--- src/rtl/pmem_arbiter.sv ---
// pmem_arbiter: shares one physical-memory line port between the I-cache and
// the D-cache. One requester is granted at a time; its request is registered
// onto the memory port and held until pmem_resp, then the arbiter spends one
// IDLE cycle before the next grant. Ties are broken round-robin.
//
// Ports:
//   clk, rst_n                    clock, async active-low reset
//   i_pmem_* / d_pmem_*           cache-side request (read/write/address/wdata)
//                                 and response (resp/rdata) interfaces
//   pmem_read/write/address/wdata registered request to memory
//   pmem_resp/pmem_rdata          memory completion pulse and read line
module pmem_arbiter #(
    parameter int LINE_W = 256,
    parameter int ADDR_W = 32
) (
    input  logic              clk,
    input  logic              rst_n,
    input  logic              i_pmem_read,
    input  logic              i_pmem_write,
    input  logic [ADDR_W-1:0] i_pmem_address,
    input  logic [LINE_W-1:0] i_pmem_wdata,
    output logic              i_pmem_resp,
    output logic [LINE_W-1:0] i_pmem_rdata,
    input  logic              d_pmem_read,
    input  logic              d_pmem_write,
    input  logic [ADDR_W-1:0] d_pmem_address,
    input  logic [LINE_W-1:0] d_pmem_wdata,
    output logic              d_pmem_resp,
    output logic [LINE_W-1:0] d_pmem_rdata,
    output logic              pmem_read,
    output logic              pmem_write,
    output logic [ADDR_W-1:0] pmem_address,
    output logic [LINE_W-1:0] pmem_wdata,
    input  logic              pmem_resp,
    input  logic [LINE_W-1:0] pmem_rdata
);

    typedef enum logic [1:0] {IDLE, GRANT_I, GRANT_D} state_t;

    typedef struct packed {
        logic              rd;
        logic              wr;
        logic [ADDR_W-1:0] addr;
        logic [LINE_W-1:0] wdata;
    } req_t;

    state_t state, state_nx;
    logic   last_d;          // 1: D was granted last, 0: I (reset value)
    logic   req_i, req_d;
    logic   win_i, win_d;
    req_t   win_req;

    assign req_i = i_pmem_read | i_pmem_write;
    assign req_d = d_pmem_read | d_pmem_write;

    // On a tie the requester that did not win last time gets the port.
    assign win_d = req_d & (~req_i | ~last_d);
    assign win_i = req_i & ~win_d;

    // Read+write together is illegal; it is issued as a write.
    always_comb begin
        win_req = '0;
        if (win_d) begin
            win_req.rd    = d_pmem_read & ~d_pmem_write;
            win_req.wr    = d_pmem_write;
            win_req.addr  = d_pmem_address;
            win_req.wdata = d_pmem_wdata;
        end else begin
            win_req.rd    = i_pmem_read & ~i_pmem_write;
            win_req.wr    = i_pmem_write;
            win_req.addr  = i_pmem_address;
            win_req.wdata = i_pmem_wdata;
        end
    end

    always_comb begin
        state_nx = state;
        unique case (state)
            IDLE: begin
                if (win_d)      state_nx = GRANT_D;
                else if (win_i) state_nx = GRANT_I;
            end
            GRANT_I, GRANT_D: begin
                // Always return through IDLE so a cache's strobe that is
                // still high in its resp cycle cannot be granted again.
                if (pmem_resp) state_nx = IDLE;
            end
            default: state_nx = IDLE;
        endcase
    end

    always_ff @(posedge clk or negedge rst_n) begin
        if (!rst_n) state <= IDLE;
        else        state <= state_nx;
    end

    always_ff @(posedge clk or negedge rst_n) begin
        if (!rst_n) begin
            last_d       <= 1'b0;
            pmem_read    <= 1'b0;
            pmem_write   <= 1'b0;
            pmem_address <= '0;
            pmem_wdata   <= '0;
        end else if (state == IDLE) begin
            if (win_i | win_d) begin
                last_d       <= win_d;
                pmem_read    <= win_req.rd;
                pmem_write   <= win_req.wr;
                pmem_address <= win_req.addr;
                pmem_wdata   <= win_req.wdata;
            end
        end else if (pmem_resp) begin
            // Address/wdata deliberately keep their last value.
            pmem_read  <= 1'b0;
            pmem_write <= 1'b0;
        end
    end

    assign i_pmem_resp  = pmem_resp & (state == GRANT_I);
    assign d_pmem_resp  = pmem_resp & (state == GRANT_D);
    assign i_pmem_rdata = pmem_rdata;
    assign d_pmem_rdata = pmem_rdata;

endmodule

--- config.mk ---
export PLATFORM = ihp-sg13g2
export DESIGN_NAME = pmem_arbiter
export DESIGN_NICKNAME = d
export VERILOG_FILES = /design/src/rtl/pmem_arbiter.sv
export SDC_FILE = /design/constraint.sdc
export NUM_CORES = 1
export LEC_CHECK = 0
export BUFFER_PORTS_ARGS = -buffer_cell sg13g2_buf_4
export CAP_MARGIN = 20
export CORE_AREA = 18 18 540 543
export CTS_BUF_LIST = sg13g2_buf_4
export DETAILED_ROUTE_END_ITERATION = 7
export DIE_AREA = 0 0 558 561
export PLACE_DENSITY = 0.33
export REMOVE_ABC_BUFFERS = 1
export SLEW_MARGIN = 20
export SYNTH_ARGS = -nofsm -noshare
export SYNTH_HDL_FRONTEND = slang
export SYNTH_SLANG_ARGS = --single-unit
--- constraint.sdc ---
create_clock -name clk -period 1.2 [get_ports clk]
set_input_delay 0.12 -clock clk [delete_from_list [all_inputs] [get_ports clk]]
set_output_delay 0.12 -clock clk [all_outputs]
set_load 0.005 [all_outputs]
--- ihp-sg13g2_excerpts/config.mk ---
# Some lines of ihp-sg13g2/config.mk
# The design's config.mk overrides what is set with ?=.
export DONT_USE_CELLS += \
sg13g2_lgcp_1 \
sg13g2_sighold \
sg13g2_slgcp_1 \
sg13g2_dfrbp_2
export IO_PLACER_V ?= Metal2
export IO_PLACER_H ?= Metal3
export MIN_ROUTING_LAYER    ?= Metal2
export MAX_ROUTING_LAYER    ?= Metal5
--- ihp-sg13g2_excerpts/tech.lef ---
# Some lines of ihp-sg13g2/lef/sg13g2_tech.lef
LAYER Metal1
  TYPE ROUTING ;
  DIRECTION HORIZONTAL ;
  PITCH 0.42 ;
  WIDTH 0.16 ;
END Metal1
LAYER Metal2
  TYPE ROUTING ;
  DIRECTION VERTICAL ;
  PITCH 0.48 ;
  WIDTH 0.20 ;
END Metal2
LAYER Metal3
  TYPE ROUTING ;
  DIRECTION HORIZONTAL ;
  PITCH 0.42 ;
  WIDTH 0.20 ;
END Metal3
LAYER Metal4
  TYPE ROUTING ;
  DIRECTION VERTICAL ;
  PITCH 0.48 ;
  WIDTH 0.20 ;
END Metal4
LAYER Metal5
  TYPE ROUTING ;
  DIRECTION HORIZONTAL ;
  PITCH 0.42 ;
  WIDTH 0.20 ;
END Metal5
# Some lines of ihp-sg13g2/lef/sg13g2_stdcell.lef
SITE CoreSite
  CLASS CORE ;
  SIZE 0.48 BY 3.78 ;
END CoreSite
--- ihp-sg13g2_excerpts/setRC.tcl ---
# Some lines of ihp-sg13g2/setRC.tcl
# Resistance in kohm and capacitance in pF, per um of wire. Final timing uses extracted values instead.
set_layer_rc -layer Metal2 -resistance 2.53519E-03 -capacitance 1.69121E-04
set_layer_rc -layer Metal3 -resistance 1.54329E-03 -capacitance 1.82832E-04
set_layer_rc -layer Metal4 -resistance 6.31424E-04 -capacitance 1.66454E-04
set_layer_rc -layer Metal5 -resistance 6.84051E-04 -capacitance 8.57431E-05
set_wire_rc -signal -resistance 2.07259E-03 -capacitance 1.73072E-04
set_wire_rc -clock -resistance 2.48603E-03 -capacitance 1.44812E-04
--- ihp-sg13g2_excerpts/cells.lib ---
/* Excerpt of the cell library that the flow read, with its values unchanged. It holds, for a
   selection of cell families, the type with the most total area after synthesis of run 1. Some
   cells of the worst setup path after synthesis of run 1 are included. Some of that path's arcs
   have their delay table, with only the index points near the path's slews and loads. Where several
   tables fit an arc's edges, the slowest sets its delay; tables that set no delay on this path are
   left out. Everything else is left out. */
/* ihp-sg13g2/lib/sg13g2_stdcell_typ_1p20V_25C.lib */
library (sg13g2_stdcell_typ_1p20V_25C) {
  delay_model : table_lookup;
  capacitive_load_unit (1,pf);
  leakage_power_unit : "1pW";
  time_unit : "1ns";
  voltage_unit : "1V";
  nom_temperature : 25;
  nom_voltage : 1.2;
  operating_conditions (sg13g2_stdcell_typ_1p20V_25C) {
    process : 1;
    temperature : 25;
    voltage : 1.2;
  }
  lu_table_template (TIMING_DELAY_7x7ds1) {
    variable_1 : input_net_transition;
    variable_2 : total_output_net_capacitance;
  }
  cell (sg13g2_a21oi_2) {
    area : 14.5152;
    pin (Y) {
      direction : "output";
      function : "!((A1*A2)+B1)";
      max_capacitance : 0.6;
      timing () {
        related_pin : "B1";
        timing_sense : negative_unate;
        timing_type : combinational;
        when : "(A1 * !A2)";
        cell_rise (TIMING_DELAY_7x7ds1) {
          index_1 ("0.0186, 0.0966, 0.174");
          index_2 ("0.001, 0.0468");
          values ( \
            "0.0401992, 0.177198", \
            "0.0660543, 0.212434", \
            "0.0811689, 0.246335" \
          );
        }
      }
    }
    pin (A1) {
      direction : "input";
      capacitance : 0.00581304;
    }
    pin (A2) {
      direction : "input";
      capacitance : 0.00608028;
    }
    pin (B1) {
      direction : "input";
      capacitance : 0.00564011;
    }
  }
  cell (sg13g2_a22oi_1) {
    area : 10.8486;
    cell_leakage_power : 138.865;
    pin (Y) {
      direction : "output";
      function : "!((A1*A2)+(B1*B2))";
      max_capacitance : 0.3;
    }
    pin (A1) {
      direction : "input";
      capacitance : 0.00310361;
    }
    pin (A2) {
      direction : "input";
      capacitance : 0.00309569;
    }
    pin (B1) {
      direction : "input";
      capacitance : 0.00303787;
    }
    pin (B2) {
      direction : "input";
      capacitance : 0.00301539;
    }
  }
  cell (sg13g2_buf_1) {
    area : 7.2576;
    cell_leakage_power : 110.317;
    pin (X) {
      direction : "output";
      function : "A";
      max_capacitance : 0.3;
    }
    pin (A) {
      direction : "input";
      capacitance : 0.00226339;
    }
  }
  cell (sg13g2_buf_16) {
    area : 45.36;
    pin (X) {
      direction : "output";
      function : "A";
      max_capacitance : 4.8;
      timing () {
        related_pin : "A";
        timing_sense : positive_unate;
        timing_type : combinational;
        cell_fall (TIMING_DELAY_7x7ds1) {
          index_1 ("0.0186, 0.0966");
          index_2 ("0.001, 0.3744, 0.624");
          values ( \
            "0.0631229, 0.12956, 0.165312", \
            "0.100157, 0.167888, 0.203552" \
          );
        }
      }
    }
    pin (A) {
      direction : "input";
      capacitance : 0.0170499;
    }
  }
  cell (sg13g2_buf_4) {
    area : 14.5152;
    pin (X) {
      direction : "output";
      function : "A";
      max_capacitance : 1.2;
      timing () {
        related_pin : "A";
        timing_sense : positive_unate;
        timing_type : combinational;
        cell_fall (TIMING_DELAY_7x7ds1) {
          index_1 ("0.0186, 0.0966, 0.174");
          index_2 ("0.001, 0.0936, 0.156");
          values ( \
            "0.0624446, 0.126646, 0.162059", \
            "0.0998451, 0.165055, 0.200625", \
            "0.124525, 0.191821, 0.227359" \
          );
        }
      }
    }
    pin (A) {
      direction : "input";
      capacitance : 0.00370215;
    }
  }
  cell (sg13g2_dfrbpq_1) {
    area : 48.9888;
    cell_leakage_power : 510.516;
    pin (Q) {
      direction : "output";
      function : "IQ";
      max_capacitance : 0.3;
      timing () {
        related_pin : "CLK";
        timing_sense : non_unate;
        timing_type : rising_edge;
        cell_fall (TIMING_DELAY_7x7ds1) {
          index_1 ("0.0186, 0.0966, 0.174");
          index_2 ("0.001, 0.0234");
          values ( \
            "0.154285, 0.209118", \
            "0.191894, 0.246853", \
            "0.217177, 0.272107" \
          );
        }
      }
    }
    pin (CLK) {
      direction : "input";
      capacitance : 0.00276968;
    }
    pin (D) {
      direction : "input";
      capacitance : 0.00141962;
    }
    pin (RESET_B) {
      direction : "input";
      capacitance : 0.00508666;
    }
    ff (IQ,IQN) {
      clear : "RESET_B'";
      clocked_on : "CLK";
      next_state : "D";
    }
  }
  cell (sg13g2_inv_1) {
    area : 5.4432;
    cell_leakage_power : 63.0032;
    pin (Y) {
      direction : "output";
      function : "!(A)";
      max_capacitance : 0.3;
    }
    pin (A) {
      direction : "input";
      capacitance : 0.00286745;
    }
  }
  cell (sg13g2_nand2_1) {
    area : 7.2576;
    cell_leakage_power : 81.2456;
    pin (Y) {
      direction : "output";
      function : "!(A*B)";
      max_capacitance : 0.3;
    }
    pin (A) {
      direction : "input";
      capacitance : 0.00288593;
    }
    pin (B) {
      direction : "input";
      capacitance : 0.00297812;
    }
  }
  cell (sg13g2_or2_1) {
    area : 9.072;
    pin (X) {
      direction : "output";
      function : "(A+B)";
      max_capacitance : 0.3;
      timing () {
        related_pin : "A";
        timing_sense : positive_unate;
        timing_type : combinational;
        cell_fall (TIMING_DELAY_7x7ds1) {
          index_1 ("0.0186, 0.0966, 0.174");
          index_2 ("0.001, 0.0234");
          values ( \
            "0.0927283, 0.157376", \
            "0.122088, 0.187558", \
            "0.142595, 0.209748" \
          );
        }
      }
      timing () {
        related_pin : "B";
        timing_sense : positive_unate;
        timing_type : combinational;
        cell_fall (TIMING_DELAY_7x7ds1) {
          index_1 ("0.0186, 0.0966");
          index_2 ("0.001, 0.0234");
          values ( \
            "0.0860163, 0.150795", \
            "0.117977, 0.183621" \
          );
        }
      }
    }
    pin (A) {
      direction : "input";
      capacitance : 0.00246875;
    }
    pin (B) {
      direction : "input";
      capacitance : 0.00229712;
    }
  }
}
; ---- Cells and area after synthesis of run 1, for the excerpt's cell types
[synth_cell_usage]
columns = cell, count, area_um2
row1 = dfrbpq_1, 293, 14353.7
row2 = buf_1, 521, 3781.2
row3 = a22oi_1, 289, 3135.2
row4 = nand2_1, 292, 2119.2
row5 = inv_1, 292, 1589.4
row6 = buf_4, 33, 479.0
row7 = a21oi_2, 20, 290.3
row8 = buf_16, 6, 272.2
row9 = or2_1, 3, 27.2
row10 = types not in the excerpt (14), 367, 4167.7
row11 = total, 2116, 30215.2

; ---- Slew, load and delay along the worst setup path after synthesis of run 1
; No wires, ideal clock.
[synth_path_start]
path_type = flip-flop to flip-flop
launch_clock_arrival_ns = 0.0000
[synth_path_arcs]
columns = cell, arc, edges, input_transition_ns, load_pF, cell_delay_ns, t_out_ns
row1 = dfrbpq_1, CLK -> Q, rise -> fall, 0.0000, 0.0170, 0.1845, 0.1845
row2 = or2_1, B -> X, fall -> fall, 0.0604, 0.0036, 0.1106, 0.2950
row3 = buf_4, A -> X, fall -> fall, 0.0303, 0.0113, 0.0752, 0.3702
row4 = or2_1, A -> X, fall -> fall, 0.0243, 0.0036, 0.1022, 0.4725
row5 = buf_4, A -> X, fall -> fall, 0.0296, 0.0336, 0.0904, 0.5628
row6 = buf_16, A -> X, fall -> fall, 0.0404, 0.0800, 0.0876, 0.6504
row7 = buf_16, A -> X, fall -> fall, 0.0314, 0.1009, 0.0870, 0.7375
row8 = buf_16, A -> X, fall -> fall, 0.0350, 0.0550, 0.0805, 0.8180
row9 = a21oi_2, B1 -> Y, fall -> rise, 0.0267, 0.0031, 0.0492, 0.8672
row10 = a22oi_1, B2 -> Y, rise -> fall, 0.0424, 0.0014, 0.0442, 0.9114
[synth_path_end]
t_arrival_ns = 0.9114
required_ns = 1.0755
slack_ns = 0.1641

==> summary.txt, run 1 <==
Synth
  • Cell taking the most area after synthesis: dfrbpq_1
  • Commonest cells in the netlist: 521 x buf_1, 293 x dfrbpq_1, 292 x inv_1, 292 x nand2_1, 289 x a22oi_1
  • Warnings, synthesis: 1
  • Syn Std Cell Area: between 30000 and 40000 µm²
  • Syn Area/Cell: approximately 14 µm²
  • Synth area leaders: dfrbpq_1 48%, buf_1 13%, a22oi_1 10%
  • Top-count cell post-synth: buf_1
  • Netlist cell types: 23
  • Cell count after synthesis: ~2.1k
  • Seq/Total Area, Yosys: approximately 48%
  • Register bit total from synthesis: 293
  • Area share of the largest cell type after synthesis: roughly 48%
  • Top FF cell, synth: dfrbpq_1

STA
  • Period Utilization, post-route: 105%
  • Slew Viols, Final: 0
  • Hold Violations, Final: 0
  • Hold Slack: 109 ps
  • Tightest Pin Transition: approximately 290 ps
  • Slew headroom: roughly nine tenths
  • RSZ-0062 raised after global routing: yes
  • Skew final: ~46 ps
  • Max Fclk: between 700 and 800 MHz
  • Pins over their fanout limit: 1
  • Setup violations, final: 81
  • Fin crit period: 1260 ps
  • Setup WS post-layout: -61.1 ps

Hold path
  • Hold crit path type: input port to flop

GRT
  • Antenna violations before repair: 6
  • Gr ovfl total: 0
  • Tot GR Track Use: between 10% and 20%
  • Vias in the first global route: around 22k
  • Largest net degree at the start of global routing: 17
  • Global-route wire length before repair: 374000 µm

Critical path
  • Critical Path AT: between 1500 and 2000 ps
  • WP data required: around 1600 ps
  • Peak fanout along the critical path: 8
  • Crit path launch type: flop
  • Crit end category: flop
  • Crit path kind: flop to flop

Floorplan
  • Full die area: 313000 µm²
  • # IOs: roughly 1.6k
  • Core footprint: between 200000 and 300000 µm²
  • Starting Density: roughly 11%
  • FP Rows: around 140
  • Die X: ~560 µm
  • Tap Cells: 0
  • Die Y: ~560 µm

Outcome
  • Outcome: complete, but fails checks
  • Violated checks: fanout limit, setup timing

Detailed routing
  • DR pass1 iterations: 4
  • Vias/cell: a little under 6
  • Routed Antenna Nets: 0
  • DR WL/cell: 85.1 µm
  • Metal3 wire length: roughly 160000 µm
  • DRT iter0 DRCs: 1696
  • Metal4 Wirelength: about 21000 µm
  • DRC viols: 0
  • Wl on Metal2: roughly 110000 µm
  • Via total after detailed routing: between 20k and 25k
  • Routed wire length: approximately 330000 µm

Placement
  • Hpwl dp: 287000 µm
  • Dpl cell area: between 40000 and 50000 µm²
  • GP Congestion: 0.776
  • PortBufs: approximately 870

Pwr
  • Clk pwr share: between 10% and 20%
  • Int Pwr: roughly 44 mW
  • Logic pwr share: between 50% and 60%
  • Pwr Density: about 960 nW/µm²
  • Switching fraction of total power: a little under a third
  • Register share of total power: between 30 and 40%
  • Psw: between 15 and 20 mW
  • Max VDD drop: approximately 28000 µV
  • Pleak: roughly 14000 nW

Clocking
  • Maximum buffer depth of the clock tree: 3
  • CTS tree: done
  • Clock sinks: between 200 and 300
  • Htree depth: 4
  • Clock-pin slew on the worst setup and hold paths: approximately 50 ps
  • CTS buffer count: 82
  • Root Buffer: buf_4
  • Worst-skew pair later-pin latency: approximately 600 ps

Final layout
  • Post-Layout Inst Area: 66100 µm²
  • Share of layout cells above drive strength 1: 43.5%
  • Layout overhead on the synthesized area: 119%
  • # diodes: 0
  • Final nets: approximately 4.7k

Flow run
  • Total of max-cap violations: 0
power groups by stage:
stage	logic, mW	registers, mW	clock network [mW]
after floorplan	3.99	16.5	0
after global placement	23.7	22.4	0
after detailed placement	23.6	22.3	0
after CTS	28.9	22.3	6.55
after global routing	36.3	23.5	7.12
final	33.9	23.1	6.45
worst paths after layout:
| kind | startpoint | end | slack (ps) | cells after the start |
|---|---|---|---|---|
| max in group asynchronous | rst_n | pmem_wdata[119]$_DFFE_PN0P_ | 440 | 4 |
| max reg2reg | last_d$_DFFE_PN0P_ | pmem_wdata[128]$_DFFE_PN0P_ | -60 | 9 |
| min reg2reg | pmem_wdata[40]$_DFFE_PN0P_ | pmem_wdata[40]$_DFFE_PN0P_ | 300 | 2 |
| min | i_pmem_wdata[188] | pmem_wdata[188]$_DFFE_PN0P_ | 110 | 4 |
| min in group asynchronous | rst_n | pmem_wdata[155]$_DFFE_PN0P_ | 320 | 3 |
| max | last_d$_DFFE_PN0P_ | pmem_wdata[128]$_DFFE_PN0P_ | -60 | 9 |
worst max-delay path, stage by stage, from the launching register on:
cell and delay, ps:
dfrbpq_2 190, o21ai_1 80, buf_2 140, and2_2 120, buf_2 80, buf_8 80
buf_4 120, buf_4 150, a21oi_1 80, a22oi_1 100
cell type report:
type	count	area [µm²]
clock inverter	42	258
timing repair buffer	2294	38900
multi-input combinational	888	9330
inverter	292	1590
sequential	293	14600
clock buffer	97	1410
fill	18500	206000
cell families (layout without fill, tap and decap cells):
group	count (synthesis)	in the layout	synth area share (%)
compound gates	582	582	19.6
simple gates	305	305	7.44
mux	1	1	0.0600
buf+inv	935	2725	25.4
flops	293	293	47.5
stage by stage:
step	setup slack (ps)	util (%)	instances	power (mW)	TNS (ps)
after detailed placement	-415	15.1	2682	46.0	-36990
after CTS	-110	20.6	3416	57.8	-4620
after global placement	-189	15.1	2680	46.1	-32700
after floorplan	-5120	-	1473	20.5	-1495320
after global routing	-214	24.3	3906	66.9	-16550
final	-61.1	24.3	3906	63.4	-1650
state kept, by name (all words and copies together), names as in the netlist:
name          flops
pmem_wdata      256
pmem_address     32
state             2
last_d            1
pmem_read         1
pmem_write        1
per-layer routing:
| layer | track usage [%] | vias up | share of wire [%] |
|---|---|---|---|
| Metal1 | - | 10200 | - |
| Metal2 | 19.6 | 11300 | 34 |
| Metal3 | 23.0 | 1101 | 49 |
| Metal4 | 2.37 | 426 | 6.3 |
| Metal5 | 5.65 | - | 12 |
what timing repair did:
item,CTS,global route
endpoints found under the hold margin,324,226
setup buffers,25,111
setup endpoints to repair,255,330
pin swaps,269,135
resized for setup,452,436
hold buffers,570,396
cell usage in the layout (no fill, tap or decap), drive strengths merged:
| master | count |
|---|---|
| buf | 1425 |
| nand2 | 292 |
| a221oi | 1 |
| mux2 | 1 |
| dfrbpq | 293 |
| nand3 | 1 |
| or2 | 3 |
| inv | 334 |
| nand2b | 1 |
| a21oi | 289 |
| nor3 | 1 |
| and3 | 1 |
| a22oi | 289 |
| nor4 | 1 |
| and2 | 1 |
| nor2b | 1 |
| o21ai | 3 |
| dlygate4sd3 | 966 |
| nor2 | 3 |
Power figures use the tool's default switching activity.
==> inputs of run 2 (changes only) <==
--- a/config.mk
+++ b/config.mk
@@ -11,6 +11,7 @@
 export CTS_BUF_LIST = sg13g2_buf_4
 export DETAILED_ROUTE_END_ITERATION = 7
 export DIE_AREA = 0 0 558 561
+export MAX_ROUTING_LAYER = Metal4
 export PLACE_DENSITY = 0.33
 export REMOVE_ABC_BUFFERS = 1
 export SLEW_MARGIN = 20
==> summary.txt, run 2 (synthesis results as in run 1) <==
GRT
  • Tot GR Track Use: 18.5%
  • Gr ovfl total: 0
  • Antenna violations before repair: 5
  • Vias in the first global route: between 20k and 25k
  • Global-route wire length before repair: around 390000 µm
  • Largest net degree at the start of global routing: 17

Placement
  • Inst Count DP: 2693
  • GP Congestion: 1.03
  • Post-place setup slack: -620 ps
  • Dpl cell area: around 41000 µm²
  • PortBufs: 874
  • Hpwl dp: approximately 290000 µm

Clocking
  • Worst-skew pair later-pin latency: roughly 600 ps
  • Clock sinks: slightly below 300
  • Htree depth: 4
  • CTS buffer count: 84
  • Maximum buffer depth of the clock tree: 3
  • Root Buffer: buf_4
  • CTS tree: done
  • Clock-pin slew on the worst setup and hold paths: roughly 50 ps

Final layout
  • Share of layout cells above drive strength 1: between 40% and 50%
  • Final cell count without fillers: about 3.8k
  • Layout overhead on the synthesized area: 116%
  • Largest regs: pmem_wdata: 256 flops, pmem_address: 32 flops, state: 2 flops
  • Max reg flops: 256
  • Commonest non-fill, non-tap cell in the layout: dlygate4sd3_1
  • Final Util: between 20 and 25%
  • Post-Layout Inst Area: 65400 µm²
  • Reg with most FFs: pmem_wdata
  • Final nets: between 4k and 5k
  • Commonest cells after routing, fill and taps aside: 935 x dlygate4sd3_1, 880 x buf_4, 313 x inv_1

Pwr
  • Register share of total power: between 30 and 40%
  • Logic pwr share: between 50% and 60%
  • Int Pwr: around 44 mW
  • Pwr Density: 983 nW/µm²
  • Clk pwr share: between 10% and 20%
  • Psw: between 20 and 25 mW
  • Max VDD drop: ~30000 µV
  • Pleak: roughly 14000 nW
  • Total power: 64.3 mW
  • Switching fraction of total power: between 30% and 40%

STA
  • Fin crit period: between 1000 and 1500 ps
  • Max Fclk: 748 MHz
  • Period Utilization, post-route: 111%
  • Setup WS post-layout: -136 ps
  • Skew final: around 45 ps
  • Slew headroom: 88.5%
  • Pins over their fanout limit: 1
  • Setup violations, final: 86
  • Tightest Pin Transition: just under 300 ps
  • RSZ-0062 raised after global routing: yes
  • Slew Viols, Final: 0
  • Hold Violations, Final: 0

Detailed routing
  • DR WL/cell: around 90 µm
  • Routed wire length: 344000 µm
  • DRT iter0 DRCs: about 1.6k
  • DR pass1 iterations: 5
  • Via total after detailed routing: roughly 23k
  • DRC viols: 0
  • Routed Antenna Nets: 0
  • Vias/cell: between 5 and 6

Critical path
  • Cells along the critical path: o21ai_1 -> buf_2 -> and2_2 -> buf_8 -> buf_8 -> buf_8 -> buf_16 -> buf_16 -> buf_16 -> a21oi_2 -> a22oi_1
  • Crit path kind: flop to flop
  • Critical Path AT: between 1500 and 2000 ps
  • Peak fanout along the critical path: 8
  • WP data required: around 1700 ps
  • Worst path slowest cell: dfrbpq_2
  • Crit end category: flop
  • Max stage delay on crit path: about 200 ps
  • Crit path launch type: flop

Floorplan
  • Die X: between 500 and 600 µm
  • Full die area: between 300000 and 400000 µm²
  • Starting Density: ~11%
  • Core footprint: ~270000 µm²
  • # IOs: 1643
  • Tap Cells: 0
  • Die Y: 561 µm
  • FP Rows: about 140

Flow run
  • Total of max-cap violations: 0

Outcome
  • Outcome: complete, but fails checks
  • Violated checks: fanout limit, setup timing

Hold path
  • Hold crit path type: input port to flop
==> run 2: changes by cell type in the layout (fill, tap and decap cells not counted), moves of 3 or more <==
cell	change
nand2_1	+173
buf_8	-8
inv_1	-6
buf_2	+3
buf_1	-72
a21oi_2	+176
a21oi_1	-176
dfrbpq_2	-32
dfrbpq_1	+32
nand2_2	-173
buf_4	+36
dlygate4sd3_1	-31
buf_16	-7
inv_4	+3
==> run 2: power by group through the flow <==
stage | Combinational [mW] | Sequential (mW) | Clock, mW
global placement | 24.1 | 22.3 | 0
finish | 34.8 | 23.0 | 6.47
global route | 37.0 | 23.4 | 7.09
floorplan | 3.99 | 16.5 | 0
CTS | 31.1 | 22.3 | 6.54
detailed placement | 24.0 | 22.3 | 0
==> run 2: path summary, 6_finish.rpt <==
kind / from / end / slack [ps] / depth (start not counted)
min in group asynchronous: rst_n / pmem_wdata[250]$_DFFE_PN0P_ / 260 / 3
max in group asynchronous: rst_n / pmem_wdata[121]$_DFFE_PN0P_ / 470 / 5
worst max-delay path: last_d$_DFFE_PN0P_ / pmem_wdata[56]$_DFFE_PN0P_ / -140 / 11
worst min-delay path: i_pmem_address[8] / pmem_address[8]$_DFFE_PN0P_ / 100 / 4
worst max register to register: last_d$_DFFE_PN0P_ / pmem_wdata[56]$_DFFE_PN0P_ / -140 / 11
worst min register to register: pmem_wdata[130]$_DFFE_PN0P_ / pmem_wdata[130]$_DFFE_PN0P_ / 300 / 2
==> run 2: worst max-delay path: cells and delay by family, from the launching register on <==
kind                   cells  cell delay (ps)
and+or+nand+nor            1              140
DFF                        1              200
AOI/OAI and AO/OA          3              280
buffers and inverters      7              570
==> run 2: cell type report <==
cell class	instances	area (µm²)
multi-input cells	888	9660
clock inverters	37	243
repair buffers	2215	37900
clock buffers	97	1410
flip-flops and latches	293	14600
inverters	292	1590
fillers	18500	207000
diodes	2	10.9
==> run 2: per-layer routing <==
layer | wire (µm) | global-route usage, % | up-vias
Metal5 | 0 | - | -
Metal4 | 9990 | 0.705 | 0
Metal1 | - | - | 10000
Metal2 | 134000 | 23.7 | 11900
Metal3 | 200000 | 28.7 | 726
==> run 2: repair_timing <==
action,in CTS,in global routing
endpoints found under the hold margin,326,209
setup endpoints to repair,305,465
hold buffers,570,365
resized for setup,525,327
setup buffers,31,50
pin swaps,320,232
==> run 2: stage by stage <==
stage / hold WS (ps) / TNS [ps]
2_1_floorplan: 217 / -1495320
3_3_place_gp: 241 / -86160
3_5_place_dp: 241 / -81680
4_1_cts: -314 / -15220
5_1_grt: -14.3 / -73290
6_report: 104 / -2990
==> inputs of run 3 (changes only) <==
--- a/config.mk
+++ b/config.mk
@@ -14,6 +14,7 @@
 export MAX_ROUTING_LAYER = Metal4
 export PLACE_DENSITY = 0.33
 export REMOVE_ABC_BUFFERS = 1
+export SKIP_CTS_REPAIR_TIMING = 1
 export SLEW_MARGIN = 20
 export SYNTH_ARGS = -nofsm -noshare
 export SYNTH_HDL_FRONTEND = slang
==> constraint.sdc (replaced) <==
create_clock -name clk -period 1.45 [get_ports clk]
set_input_delay 0.145 -clock clk [delete_from_list [all_inputs] [get_ports clk]]
set_output_delay 0.145 -clock clk [all_outputs]
set_load 0.005 [all_outputs]
==> summary.txt, run 3 (synthesis results as in run 1) <==
Outcome
  • Outcome: complete, but fails checks
  • Violated checks: hold timing, fanout limit

Clocking
  • Htree depth: 4
  • CTS tree: done
  • Clock-pin slew on the worst setup and hold paths: about 50 ps
  • Clock sinks: roughly 300
  • CTS buffer count: 82
  • Worst-skew pair later-pin latency: roughly 640 ps
  • Root Buffer: buf_4
  • Maximum buffer depth of the clock tree: 3

STA
  • Period Utilization, post-route: a little over nine tenths
  • Hold Slack: -258 ps
  • Max Fclk: 731 MHz
  • Setup WS post-layout: 81.3 ps
  • Tightest Pin Transition: ~290 ps
  • Fin crit period: around 1400 ps
  • Slew Viols, Final: 0
  • Setup violations, final: 0
  • Slew headroom: between 80% and 90%
  • RSZ-0062 raised after global routing: yes
  • Hold Violations, Final: between 200 and 250
  • Pins over their fanout limit: 1
  • Skew final: around 80 ps
  • Fin Setup TNS: 0 ps

Pwr
  • Total power: around 44 mW
  • Max VDD drop: 22400 µV
  • Pwr Density: roughly 850 nW/µm²
  • Pleak: about 14000 nW

Floorplan
  • # IOs: 1643
  • Full die area: roughly 310000 µm²
  • Die Y: roughly 560 µm
  • FP Rows: roughly 140
  • Tap Cells: 0
  • Core footprint: ~270000 µm²
  • Starting Density: 11.1%
  • Die X: between 500 and 600 µm

Detailed routing
  • Routed Antenna Nets: 0
  • Via total after detailed routing: ~20k
  • DRT iter0 DRCs: ~1.6k
  • Wl on Metal2: approximately 130000 µm
  • Max layer used: Metal4
  • Metal3 wire length: between 150000 and 200000 µm
  • Metal4 Wirelength: just over 9000 µm
  • Vias/cell: approximately 6
  • DRC viols: 0
  • Routed wire length: 333000 µm
  • DR pass1 iterations: 4
  • DR WL/cell: approximately 99 µm

GRT
  • Largest net degree at the start of global routing: 17
  • Antenna violations before repair: 12
  • Global-route wire length before repair: ~380000 µm
  • Gr ovfl total: 0
  • Tot GR Track Use: a little under a fifth
  • Vias in the first global route: 18.7k

Final layout
  • Share of layout cells above drive strength 1: 34.8%
  • Commonest non-fill, non-tap cell in the layout: buf_4
  • Final cell count without fillers: between 3k and 4k
  • Fill cells: just under 20k
  • Reg with most FFs: pmem_wdata
  • Final nets: a little over 4k
  • Layout overhead on the synthesized area: 70.0%
  • Largest regs: pmem_wdata: 256 flops, pmem_address: 32 flops, state: 2 flops
  • Max reg flops: approximately 260
  • Commonest cells after routing, fill and taps aside: 970 x buf_4, 560 x dlygate4sd3_1, 311 x inv_1

Critical path
  • Max stage delay on crit path: between 300 and 400 ps
  • Peak fanout along the critical path: 8
  • Crit path launch type: input port
  • Top delay family on crit path: buffers and inverters
  • Crit end category: flop
  • CP bufs+invs: 6
  • WP data required: between 1500 and 2000 ps
  • Critical Path AT: ~1800 ps
  • Crit path kind: input port to flop
  • Worst path slowest cell: dlygate4sd3_1
  • Most used cell, CP: buf_4
  • Cells along the critical path: dlygate4sd3_1 -> buf_4 -> nor4_2 -> buf_2 -> or2_1 -> buf_8 -> buf_4 -> buf_1 -> a21oi_1 -> a22oi_1

Hold path
  • Hold crit path type: input port to flop

Placement
  • Post-place setup slack: -165 ps
  • GP Congestion: roughly 1.0
  • Inst Count DP: approximately 2.7k
  • Hpwl dp: ~290000 µm
  • PortBufs: 874

Flow run
  • Total of max-cap violations: 0
## run 3: changes by cell type in the layout (fill, tap and decap cells not counted), moves of 63 or more
cell           delta
dlygate4sd3_1   -375
a21oi_1         +254
a21oi_2         -254
buf_8           -136
buf_16          -105
dfrbpq_1         +98
dfrbpq_2         -98
buf_4            +90
buf_1            +63
## run 3: cell type report
| class | count | area, µm² | share of cell area, % |
|---|---|---|---|
| timing repair buffer | 1756 | 25600 | 49.8 |
| sequential | 293 | 14400 | 28.0 |
| multi-input combinational | 888 | 8200 | 15.9 |
| inverter | 292 | 1590 | 3.09 |
| clock buffer | 97 | 1410 | 2.74 |
| clock inverter | 28 | 176 | 0.342 |
| antenna | 8 | 43.5 | 0.0847 |
## run 3: power breakdown
group / internal, mW / switching [mW] / total [mW]
clock network: 2.52 / 2.77 / 5.31
logic: 9.96 / 9.93 / 19.9
registers: 16.6 / 1.94 / 18.6
## run 3: path summary, 6_finish.rpt
| path | from | end | slack [ps] | cells after the start |
|---|---|---|---|---|
| max | d_pmem_write | pmem_wdata[166]$_DFFE_PN0P_ | 80 | 10 |
| min | d_pmem_wdata[206] | pmem_wdata[206]$_DFFE_PN0P_ | -260 | 3 |
| max reg2reg | state[0]$_DFFE_PN0P_ | pmem_wdata[166]$_DFFE_PN0P_ | 100 | 7 |
| min reg2reg | state[1]$_DFFE_PN0P_ | state[0]$_DFFE_PN0P_ | 260 | 1 |
| max in group asynchronous | rst_n | pmem_wdata[145]$_DFFE_PN0P_ | 650 | 5 |
| min in group asynchronous | rst_n | pmem_wdata[89]$_DFFE_PN0P_ | 240 | 2 |
## run 3: metrics by stage
step | utilization [%] | instance area [µm²]
global placement | 14.8 | 40300
CTS | 15.4 | 41900
detailed placement | 14.8 | 40300
finish | 18.9 | 51400
floorplan | - | 24100
global route | 18.9 | 51400
## run 3: metal layers
| metal | vias to the layer above | global-route usage [%] |
|---|---|---|
| Metal3 | 613 | 28.4 |
| Metal2 | 10500 | 22.9 |
| Metal4 | 0 | 0.707 |
| Metal5 | - | - |
| Metal1 | 9090 | - |
## run 3: tightest hold or removal path: cells and delay by family
kind	cells	cell delay (ps)
buf+inv	1	60
compound gates	2	130
